`config.mk`:
```
export PLATFORM = ihp-sg13g2
export DESIGN_NAME = audio_i2s_rx
export DESIGN_NICKNAME = d
export VERILOG_FILES = /design/src/rtl/audio_i2s_rx.sv
export SDC_FILE = /design/constraint.sdc
export NUM_CORES = 1
export LEC_CHECK = 0
export ABC_AREA = 1
export BUFFER_PORTS_ARGS = -buffer_cell sg13g2_buf_4
export CAP_MARGIN = 20
export CELL_PAD_IN_SITES_DETAIL_PLACEMENT = 2
export CELL_PAD_IN_SITES_GLOBAL_PLACEMENT = 2
export CORE_ASPECT_RATIO = 0.6
export CORE_MARGIN = 25
export CORE_UTILIZATION = 43
export CTS_CLUSTER_SIZE = 4
export DETAILED_ROUTE_END_ITERATION = 6
export PLACE_DENSITY = 0.94
export RECOVER_POWER = 25
export SYNTH_ARGS = -nofsm -noshare
export SYNTH_HDL_FRONTEND = slang
export SYNTH_SLANG_ARGS = --single-unit
```
`constraint.sdc`:
```
create_clock -name clock -period 2.12 [get_ports clock]
set_clock_uncertainty 0.05 [all_clocks]
set_input_delay 0.212 -clock clock [delete_from_list [all_inputs] [get_ports clock]]
set_output_delay 0.212 -clock clock [all_outputs]
set_load 0.005 [all_outputs]
```
`src/rtl/audio_i2s_rx.sv`:
```
// Stereo I2S receiver: oversamples sclk/lrck/sdata on the system clock and
// deserialises left/right words. Pairs are released to the outputs only on clken48kHz.
module audio_i2s_rx #(
  parameter int BITS = 18
) (
  input  logic                   clock,
  input  logic                   reset,
  input  logic                   clken48kHz,
  input  logic                   sclk,
  input  logic                   lrck,
  input  logic                   sdata,
  output logic signed [BITS-1:0] LEFTout,
  output logic signed [BITS-1:0] RIGHTout,
  output logic                   sample_valid,
  output logic                   overrun,
  output logic                   underrun
);

  localparam int CW = $clog2(BITS + 1);

  typedef enum logic [1:0] {IDLE, SKIP, SHIFT, HOLD} state_t;

  logic [2:0]      sclk_sync_q;
  logic [1:0]      lrck_sync_q, sdata_sync_q;
  logic            lrck_prev_q;
  state_t          state_q, state_d;
  logic [CW-1:0]   cnt_q, cnt_d, idx;
  logic [BITS-1:0] shreg_q, shreg_d;
  logic [BITS-1:0] left_hold_q, left_hold_d;
  logic            left_valid_q, left_valid_d;
  logic [BITS-1:0] stage_l_q, stage_r_q;
  logic            pair_ready_q;
  logic signed [BITS-1:0] left_out_q, right_out_q;
  logic            valid_q, ovr_q, und_q;

  logic sclk_rise, lr, sd, lr_chg, pair_done;

  assign sclk_rise = sclk_sync_q[1] & ~sclk_sync_q[2];
  assign lr        = lrck_sync_q[1];
  assign sd        = sdata_sync_q[1];
  assign lr_chg    = sclk_rise && (lr != lrck_prev_q);
  assign idx       = CW'(BITS - 1) - cnt_q;

  always_comb begin
    state_d      = state_q;
    cnt_d        = cnt_q;
    shreg_d      = shreg_q;
    left_hold_d  = left_hold_q;
    left_valid_d = left_valid_q;
    pair_done    = 1'b0;
    case (state_q)
      IDLE: begin
        left_valid_d = 1'b0;
        if (lr_chg && !lr) state_d = SKIP;
      end
      // Delay-slot bit was dropped on the change edge; arm for the MSB.
      SKIP: begin
        cnt_d   = '0;
        shreg_d = '0;
        state_d = SHIFT;
      end
      SHIFT, HOLD: begin
        if (lr_chg) begin
          // shreg is cleared at word start, so short words are already zero-filled
          if (lr) begin
            left_hold_d  = shreg_q;
            left_valid_d = 1'b1;
          end else if (left_valid_q) begin
            pair_done = 1'b1;
          end
          cnt_d   = '0;
          shreg_d = '0;
          state_d = SHIFT;
        end else if (sclk_rise && state_q == SHIFT) begin
          shreg_d[idx] = sd;
          cnt_d        = cnt_q + CW'(1);
          if (cnt_q == CW'(BITS - 1)) state_d = HOLD;
        end
      end
      default: state_d = IDLE;
    endcase
  end

  always_ff @(posedge clock) begin
    if (reset) begin
      sclk_sync_q  <= '0;
      lrck_sync_q  <= '0;
      sdata_sync_q <= '0;
      lrck_prev_q  <= 1'b0;
      state_q      <= IDLE;
      cnt_q        <= '0;
      shreg_q      <= '0;
      left_hold_q  <= '0;
      left_valid_q <= 1'b0;
    end else begin
      sclk_sync_q  <= {sclk_sync_q[1:0], sclk};
      lrck_sync_q  <= {lrck_sync_q[0], lrck};
      sdata_sync_q <= {sdata_sync_q[0], sdata};
      if (sclk_rise) lrck_prev_q <= lr;
      state_q      <= state_d;
      cnt_q        <= cnt_d;
      shreg_q      <= shreg_d;
      left_hold_q  <= left_hold_d;
      left_valid_q <= left_valid_d;
    end
  end

  // Strobe consumes the old staging before a coincident pair overwrites it.
  always_ff @(posedge clock) begin
    if (reset) begin
      stage_l_q    <= '0;
      stage_r_q    <= '0;
      pair_ready_q <= 1'b0;
      left_out_q   <= '0;
      right_out_q  <= '0;
      valid_q      <= 1'b0;
      ovr_q        <= 1'b0;
      und_q        <= 1'b0;
    end else begin
      valid_q <= 1'b0;
      if (clken48kHz) begin
        if (pair_ready_q) begin
          left_out_q  <= stage_l_q;
          right_out_q <= stage_r_q;
          valid_q     <= 1'b1;
        end else begin
          und_q <= 1'b1;
        end
      end
      if (pair_done) begin
        stage_l_q    <= left_hold_q;
        stage_r_q    <= shreg_q;
        pair_ready_q <= 1'b1;
        if (pair_ready_q && !clken48kHz) ovr_q <= 1'b1;
      end else if (clken48kHz) begin
        pair_ready_q <= 1'b0;
      end
    end
  end

  assign LEFTout      = left_out_q;
  assign RIGHTout     = right_out_q;
  assign sample_valid = valid_q;
  assign overrun      = ovr_q;
  assign underrun     = und_q;

endmodule

```
==> results of run 1 <==
repair_timing:
| action | CTS | global route |
|---|---|---|
| hold buffers | 4 | 0 |
| endpoints found under the hold margin | 5 | 0 |
| setup endpoints to repair | 0 | 0 |
| setup buffers | 0 | 0 |
final timing paths:
path                                   from                          to  depth (start not counted)
setup / recovery  lrck_sync_q[1]$_SDFF_PP0_  stage_r_q[10]$_SDFFE_PP0P_                          8
hold reg to reg   lrck_sync_q[0]$_SDFF_PP0_   lrck_sync_q[1]$_SDFF_PP0_                          1
hold / removal                        reset    RIGHTout[0]$_SDFFE_PP0P_                          4
setup reg to reg  lrck_sync_q[1]$_SDFF_PP0_  stage_r_q[10]$_SDFFE_PP0P_                          8
report_power, final:
| group | switching [uW] | internal, uW |
|---|---|---|
| clock | 973 | 2230 |
| combinational | 94.8 | 26.6 |
| sequential | 4.88 | 3280 |
layer usage:
metal / vias to the layer above / GRT usage / routed length (um) / part of all wire
Metal1: 2475 / - / - / -
Metal2: 2615 / 0.2660 / 17810 / 0.58
Metal3: 105 / 0.1414 / 12340 / 0.40
Metal4: 2 / 0.002803 / 741 / 0.024
Metal5: - / 0 / 37 / 0.0012
final cells by class:
type | count | area [um^2] | area share
timing repair buffer | 111 | 1143 | 0.08507
multi-input combinational | 360 | 3162 | 0.2354
sequential | 128 | 6271 | 0.4667
clock buffer | 49 | 1504 | 0.1119
tie | 128 | 929.0 | 0.06913
inverter | 78 | 428.2 | 0.03187
through the flow:
step / std cells / utilization
global placement: 801 / 0.5122
floorplan: 733 / -
finish: 854 / 0.5785
global route: 854 / 0.5785
detailed placement: 801 / 0.5122
CTS: 854 / 0.5798
kinds of logic (layout without fill, tap and decap cells):
logic type,Yosys count,after routing,synth area share
AOI/OAI and AO/OA,220,220,0.1961
and+or+nand+nor,138,138,0.1109
DFF,128,128,0.6144
buffers and inverters,117,238,0.07502
xor gates and xnor gates,2,2,0.002844
other,1,128,0.0007111
Yosys cell counts, drive strengths merged, types with 4 or more instances:
cell type and count:
inv 78, nand2 59, nor3 7, dfrbpq 128, o21ai 101, nand3 8, buf 39, nand4 4
a21oi 119, nor2b 20, nor2 35, nand2b 5
sequential cells by signal, indices dropped and copies added, names as in the netlist, 2 cells and up:
signal / cells
state_q: 2
sclk_sync_q: 3
left_hold_q: 18
cnt_q: 5
RIGHTout: 18
lrck_sync_q: 2
sdata_sync_q: 2
stage_l_q: 18
shreg_q: 18
LEFTout: 18
stage_r_q: 18
worst max-delay path: cells and delay by family (launching register included):
kind / cells / cell delay [ps]
and+or+nand+nor: 3 / 690
buffers and inverters: 2 / 390
DFF: 1 / 220
AOI/OAI and AO/OA: 2 / 210
xor gates and xnor gates: 1 / 180
==> flow_metrics.tcl, run 1 <==
set metrics [dict create \
    synthesis.area_um2 10210 \
    worst_setup_path_end_kind "flop" \
    synth_cell_types 22 \
    ys_seq_area_frac 0.6144 \
    synth-main-ff-cell "dfrbpq_1" \
    syn-mean-instance-area_um2 16.84 \
    area_growth_pct 31.66 \
    total_power_uw 6618 \
    numCtsBuffers 49 \
    crit_chain "xor2_1 -> nand2_1 -> nor2_1 -> nand2_1 -> buf_1 -> buf_1 -> o21ai_1 -> a21oi_1" \
    p_leak_uw 0.6771 \
    rsz0062_at_grt "no" \
    cap_violations 0 \
    cts_root_buf "buf_8" \
    placed_area_um2 11900 \
    hold_viol 0 \
    hold_path_class "input pin to flop" \
    setup_slack_ps 257.1 \
    wl_per_cell_um 36.21 \
    ir_worst_vdd_uv 7274 \
    drv_fanout 1 \
    place_congestion 0.4898 \
    die_w_um 248.9 \
    tap_cells 0 \
    criticalPathCategory "flop to flop" \
    fin_area_um2 13440 \
    vias 5197 \
    path_clk_slew_ps 30 \
    max-slew-margin-rel 0.8461 \
    vias_per_cell 6.085 \
    grt_pass1_wl_mm 46.37 \
    drt-pass1-iter-count 4 \
    arrival_ps 2040 \
    crit_fanout 8 \
    die_y_um 169.3 \
    finalSetupViolCount 0 \
    layout-drive-gt1-share 0.09133 \
    max-clock-path-buffers 3 \
    cts_resized 0 \
    finalSetupTns_ps 0 \
    core_area_um2 23230 \
    powerDensity_nw_per_um2 492.5 \
    yosys_warnings 1 \
    finalCritPeriodShare 0.8787 \
    dp_hpwl_mm 18.88 \
    critPathSlowestCell "nand2_1" \
    postRouteAntennaNets 0 \
    totalWireLength_mm 30.93 \
    io_buffers 44 \
    grt.total_usage 0.09900 \
    drt-initial-drc-count 305 \
    ys_seq_elements 128 \
    io_pins 45 \
    dieArea_um2 42150 \
    postSynthCellCount 606 \
    cts.sinks 128 \
    drc 0 \
    status "complete, but fails checks" \
    worstSetupStartpointType "flop" \
    nets 862 \
    antenna_found_initial 0 \
    clk_latency_ps 370 \
    synth_top_area_cell "dfrbpq_1" \
    fp-row-count 31 \
    layout_common_cells "dfrbpq_1, tiehi, a21oi_1" \
    fillers 1385 \
    reg2reg_slack_ps 260 \
    slowest_delay_ps 330 \
    worst_hold_slack_ps 164.2 \
    cts_tree "done" \
    grt_remaining_overflow 0 \
    violations "fanout limit" \
    htree_levels 5 \
    fmax_mhz 536.8 \
    yosys-top-cells-area "dfrbpq_1, a21oi_1, o21ai_1, inv_1, nand2_1" \
    tightest_slew_ps 386.0 \
    initial_core_util 0.4394 \
    grt_pass1_vias 5709 \
    worst_ep_required_time_ps 2300 \
    maxSlewViolCount 0 \
    post-place-ws_ps 476.5 \
    synth_top_area_frac 0.6144 \
    n_antenna_cell 0 \
    finalCriticalPeriod_ps 1863 \
    grt_max_degree 17 \
]
No activity file was read; power rests on OpenSTA's default activity.
==> run 2, diff against run 1 <==
- CORE_UTILIZATION: 43 -> 37
- CTS_BUF_LIST: not set -> sg13g2_buf_4
- PLACE_DENSITY: 0.94 -> 0.86
- clock period: 2.12 -> 1.6 ns (I/O delays scaled with it)
==> run 2 against run 1 <==
  * The run still ends with fanout limit unresolved
  * Critical path depth unchanged
  * Critical endpoint is now shreg_q[6]$_SDFFE_PP0P_
  * Setup slack worse by 170 ps
  * Largest cell class unchanged
  * Cell count is 0.12% higher
==> flow_metrics.tcl, run 2 (synthesis results as in run 1) <==
set metrics [dict create \
    p_leak_uw 0.8991 \
    post-place-ws_ps 97.10 \
    grt_max_degree 17 \
    wl_per_cell_um 27.89 \
    postRouteAntennaNets 0 \
    crit_fanout 6 \
    violations "fanout limit" \
    clk_latency_ps 380 \
    finalSetupViolCount 0 \
    die_y_um 178.7 \
    die_w_um 264.4 \
    area_growth_pct 24.75 \
    max-slew-margin-rel 0.8790 \
    grt_pass1_vias 5236 \
    max-clock-path-buffers 3 \
    layout-drive-gt1-share 0.1041 \
    cts_tree "done" \
    placed_area_um2 11940 \
    fp-row-count 33 \
    numCtsBuffers 49 \
    drc 0 \
    worstSetupStartpointType "flop" \
    seq_area_um2 6271 \
    drt-pass1-iter-count 4 \
    vias_per_cell 5.484 \
    ir_worst_vdd_uv 40370 \
    reg2reg_slack_ps 90 \
    tap_cells 0 \
    htree_levels 5 \
    core_area_um2 26640 \
    r2r_start "lrck_sync_q[1]$_SDFF_PP0_" \
    grt.total_usage 0.06864 \
    min-delay-start "sdata_sync_q[0]$_SDFF_PP0_" \
    totalWireLength_mm 23.85 \
    powerDensity_nw_per_um2 507.5 \
    tightest_slew_ps 303.4 \
    reg2regPathDepth 8 \
    grt_remaining_overflow 0 \
    criticalPathCategory "flop to flop" \
    nets 863 \
    antenna_found_initial 0 \
    cap_violations 0 \
    worst_setup_path_end_kind "flop" \
    grt_pass1_wl_mm 37.22 \
    min_to "sdata_sync_q[1]$_SDFF_PP0_" \
    fin_area_um2 12730 \
    layout_common_cells "dfrbpq_1, tiehi, a21oi_1" \
    fmax_mhz 663.1 \
    n_antenna_cell 0 \
    dp_hpwl_mm 18.18 \
    hold_path_depth 1 \
    hold_path_class "flop to flop" \
    fillers 1749 \
    hold_viol 0 \
    finalCriticalPeriod_ps 1508 \
    drt-initial-drc-count 168 \
    io_buffers 44 \
    arrival_ps 1700 \
    finalCritPeriodShare 0.9426 \
    regToRegEndpoint "shreg_q[6]$_SDFFE_PP0P_" \
    cts.sinks 128 \
    place_congestion 0.4907 \
    setup_slack_ps 91.91 \
    vias 4689 \
    multi_input_area_um2 3170 \
    drv_fanout 1 \
    maxSlewViolCount 0 \
    worst_ep_required_time_ps 1790 \
    io_pins 45 \
    path_clk_slew_ps 40 \
    cts_root_buf "buf_4" \
    dieArea_um2 47240 \
    initial_core_util 0.3830 \
    status "complete, but fails checks" \
]
==> run 2: changes by cell type in the layout (fill, tap and decap cells not counted), moves of 4 or more <==
cell	previous run	this run
buf_4	13	64
buf_16	16	0
buf_2	2	6
buf_8	33	2
buf_1	64	55
==> run 2: where the power goes <==
group / switching, uW / total, uW / internal, uW
clock: 856 / 1970 / 1110
combinational: 108 / 146 / 37.9
sequential: 5.45 / 4340 / 4340
==> run 2: repair_timing <==
item                                    4_1_cts  5_1_grt
resized for setup                             0        4
hold endpoints to repair                      9        0
hold buffers                                  5        0
endpoints found under the setup margin        0       19
setup buffers                                 0        1
==> run 2: worst max-delay path by stage <==
stage                              startpoint  slack (ps)  depth (start not counted)                          to
global placement    lrck_sync_q[1]$_SDFF_PP0_         230                          8  stage_l_q[16]$_SDFFE_PP0P_
global route        lrck_sync_q[1]$_SDFF_PP0_         -70                          8     shreg_q[6]$_SDFFE_PP0P_
finish              lrck_sync_q[1]$_SDFF_PP0_          90                          8     shreg_q[6]$_SDFFE_PP0P_
detailed placement  lrck_sync_q[1]$_SDFF_PP0_         100                          8  stage_l_q[16]$_SDFFE_PP0P_
CTS                 lrck_sync_q[1]$_SDFF_PP0_           3                          8  stage_l_q[16]$_SDFFE_PP0P_
floorplan           lrck_sync_q[1]$_SDFF_PP0_         510                          8  stage_r_q[10]$_SDFFE_PP0P_
==> run 2: through the flow <==
step | total power, uW | instances | hold WS (ps) | util | TNS, ps
floorplan | 4476 | 733 | 196.4 | - | 0
global placement | 4511 | 800 | 201.0 | 0.4479 | 0
detailed placement | 4518 | 800 | 205.3 | 0.4479 | 0
CTS | 6487 | 854 | 213.3 | 0.4777 | 0
global route | 6682 | 855 | 222.1 | 0.4778 | -654.2
finish | 6461 | 855 | 212.9 | 0.4778 | 0
==> run 2: per-layer routing <==
layer   global-route usage  vias up  wire [um]
Metal1                   -     2469          -
Metal2              0.1709     2160      12990
Metal3              0.1094       60      10420
Metal4            0.001311        0        441
Metal5                   0        -          0
==> run 2: critical path: stages, from the launching register on <==
cell	delay, ps
dfrbpq_1	230
xor2_1	200
nand2_1	130
nand2_1	120
a21oi_2	150
nor2_2	160
buf_1	170
nand2_2	60
a21oi_1	80
==> run 2: layout make-up <==
type	count	share of cell area
inverters	78	0.03378
repair buffers	112	0.09591
clock buffers	49	0.05586
tie cells	128	0.07297
multi-input cells	360	0.2490
flip-flops and latches	128	0.4925
==> run 3, diff against run 2 <==
- BUFFER_PORTS_ARGS: -buffer_cell sg13g2_buf_4 -> not set
- CORE_UTILIZATION: 37 -> 39
- DONT_BUFFER_PORTS: not set -> 1
- PLACE_DENSITY: 0.86 -> 0.87
==> run 3 against run 2 <==
  * The run still ends with fanout limit unresolved
  * Worst hold slack lost 68 ps
  * Critical endpoint is now shreg_q[11]$_SDFFE_PP0P_
  * Core utilization rose by 0.59 points
  * First-iteration DRC count up 5.4%
  * Combinational power decreased by 4%
  * Cell count decreased by 4.7%
  * Die area is 3.9% lower
  * Clock-buffer cell count stayed put
  * Largest power group unchanged
  * Routed wire length fell by 2.0%
  * Sequential share of layout area rose by 2.2 points
  * Setup slack improved by 22 ps
  * Sequential power is essentially flat
==> flow_metrics.tcl, run 3 (synthesis results as in run 1) <==
set metrics [dict create \
    status "complete, but fails checks" \
    violations "fanout limit" \
    wl_per_cell_um 28.68 \
    drt-pass1-iter-count 4 \
    vias_per_cell 5.585 \
    cts_root_buf "buf_4" \
    clk_latency_ps 380 \
    cts_tree "done" \
    layout-drive-gt1-share 0.09325 \
    io_buffers 0 \
    place_congestion 0.4641 \
    fp-row-count 32 \
    worst_setup_path_end_kind "flop" \
    cts.sinks 128 \
    grt_pass1_wl_mm 35.97 \
    die_w_um 258.8 \
    grt_max_degree 25 \
    p_leak_uw 0.8459 \
    max-slew-margin-rel 0.8879 \
    nets 823 \
    tightest_slew_ps 281.1 \
    ir_worst_vdd_uv 7365 \
    criticalPathCategory "flop to flop" \
    wl_metal4_um 318 \
    finalSetupTns_ps 0 \
    cap_violations 0 \
    vias 4552 \
    n_antenna_cell 0 \
    totalWireLength_mm 23.38 \
    path_clk_slew_ps 40 \
    dp_hpwl_mm 17.05 \
    top_usage_layer "Metal2" \
    numCtsBuffers 49 \
    area_growth_pct 19.43 \
    drt-initial-drc-count 177 \
    antenna_found_initial 0 \
    finalCriticalPeriod_ps 1486 \
    tap_cells 0 \
    layout_common_cells "dfrbpq_1, tiehi, a21oi_1" \
    worstSetupStartpointType "flop" \
    r2r_start "lrck_sync_q[1]$_SDFF_PP0_" \
    worst_hold_slack_ps 145.3 \
    core_area_um2 25200 \
    grt_use_metal3 0.1071 \
    grt.total_usage 0.06869 \
    htree_levels 5 \
    drt-metal2-wl_mm 13.08 \
    finalSetupViolCount 0 \
    hold_path_class "input pin to flop" \
    use_metal2 0.1736 \
    powerDensity_nw_per_um2 531.1 \
    dieArea_um2 45380 \
    utilization 0.4837 \
    rsz0062_at_grt "no" \
    grt_use_metal4 0.0007610 \
    finalCritPeriodShare 0.9288 \
    postRouteAntennaNets 0 \
    min-delay-start "reset" \
    grt_pass1_vias 5071 \
    hold_viol 0 \
    metal3_length_mm 9.937 \
    initial_core_util 0.4050 \
    crit_fanout 8 \
    worst_ep_required_time_ps 1800 \
    crit_start "lrck_sync_q[1]$_SDFF_PP0_" \
    io_pins 45 \
    die_y_um 175.3 \
    fillers 1626 \
    fmax_mhz 672.9 \
    maxSlewViolCount 0 \
    grt_remaining_overflow 0 \
    max-clock-path-buffers 3 \
    arrival_ps 1690 \
    drc 0 \
    drv_fanout 1 \
]
## run 3: stage by stage
step	power, uW	std cells	setup WS, ps	cell area, um^2
2_1_floorplan	4476	733	511.8	11130
4_1_cts	6469	810	19.56	12150
3_3_place_gp	4491	748	185.9	11220
5_1_grt	6665	815	12.91	12190
3_5_place_dp	4497	748	131.8	11220
6_report	6474	815	113.9	12190
## run 3: path summary, 6_finish.rpt
check,slack [ps],to,cells after the start
setup / recovery,110,shreg_q[11]$_SDFFE_PP0P_,8
hold / removal,150,sdata_sync_q[1]$_SDFF_PP0_,2
setup reg to reg,110,shreg_q[11]$_SDFFE_PP0P_,8
hold reg to reg,250,stage_r_q[3]$_SDFFE_PP0P_,2
## run 3: area by class of cell
cell class                 instances  area [um^2]  area share
clock buffer                      49        711.2     0.05835
inverter                          78        428.2     0.03513
sequential                       128         6271      0.5144
multi-input combinational        360         3166      0.2598
tie                              128        929.0     0.07621
timing repair buffer              72        684.0     0.05612
## run 3: worst max-delay path: stages (launching register included)
cell and delay, ps:
dfrbpq_1 230, xor2_1 160, nand2_1 110, nand2_1 140
a21oi_2 160, nor2_2 140, buf_2 190, nand2b_1 90
a21oi_1 90
## run 3: report_power, final
part | switching, uW | internal (uW)
Clock | 875 | 1110
Combinational | 104 | 36.4
Sequential | 5.92 | 4340
## run 3: per-layer routing
layer,vias up,part of all wire
Metal5,-,0.0018
Metal1,2388,-
Metal2,2112,0.56
Metal4,3,0.014
Metal3,49,0.43
## run 3: what timing repair did
item,CTS,global route
setup buffers,0,1
hold buffers,13,0
endpoints found under the setup margin,0,48
gates resized for setup,0,3
endpoints found under the hold margin,36,0
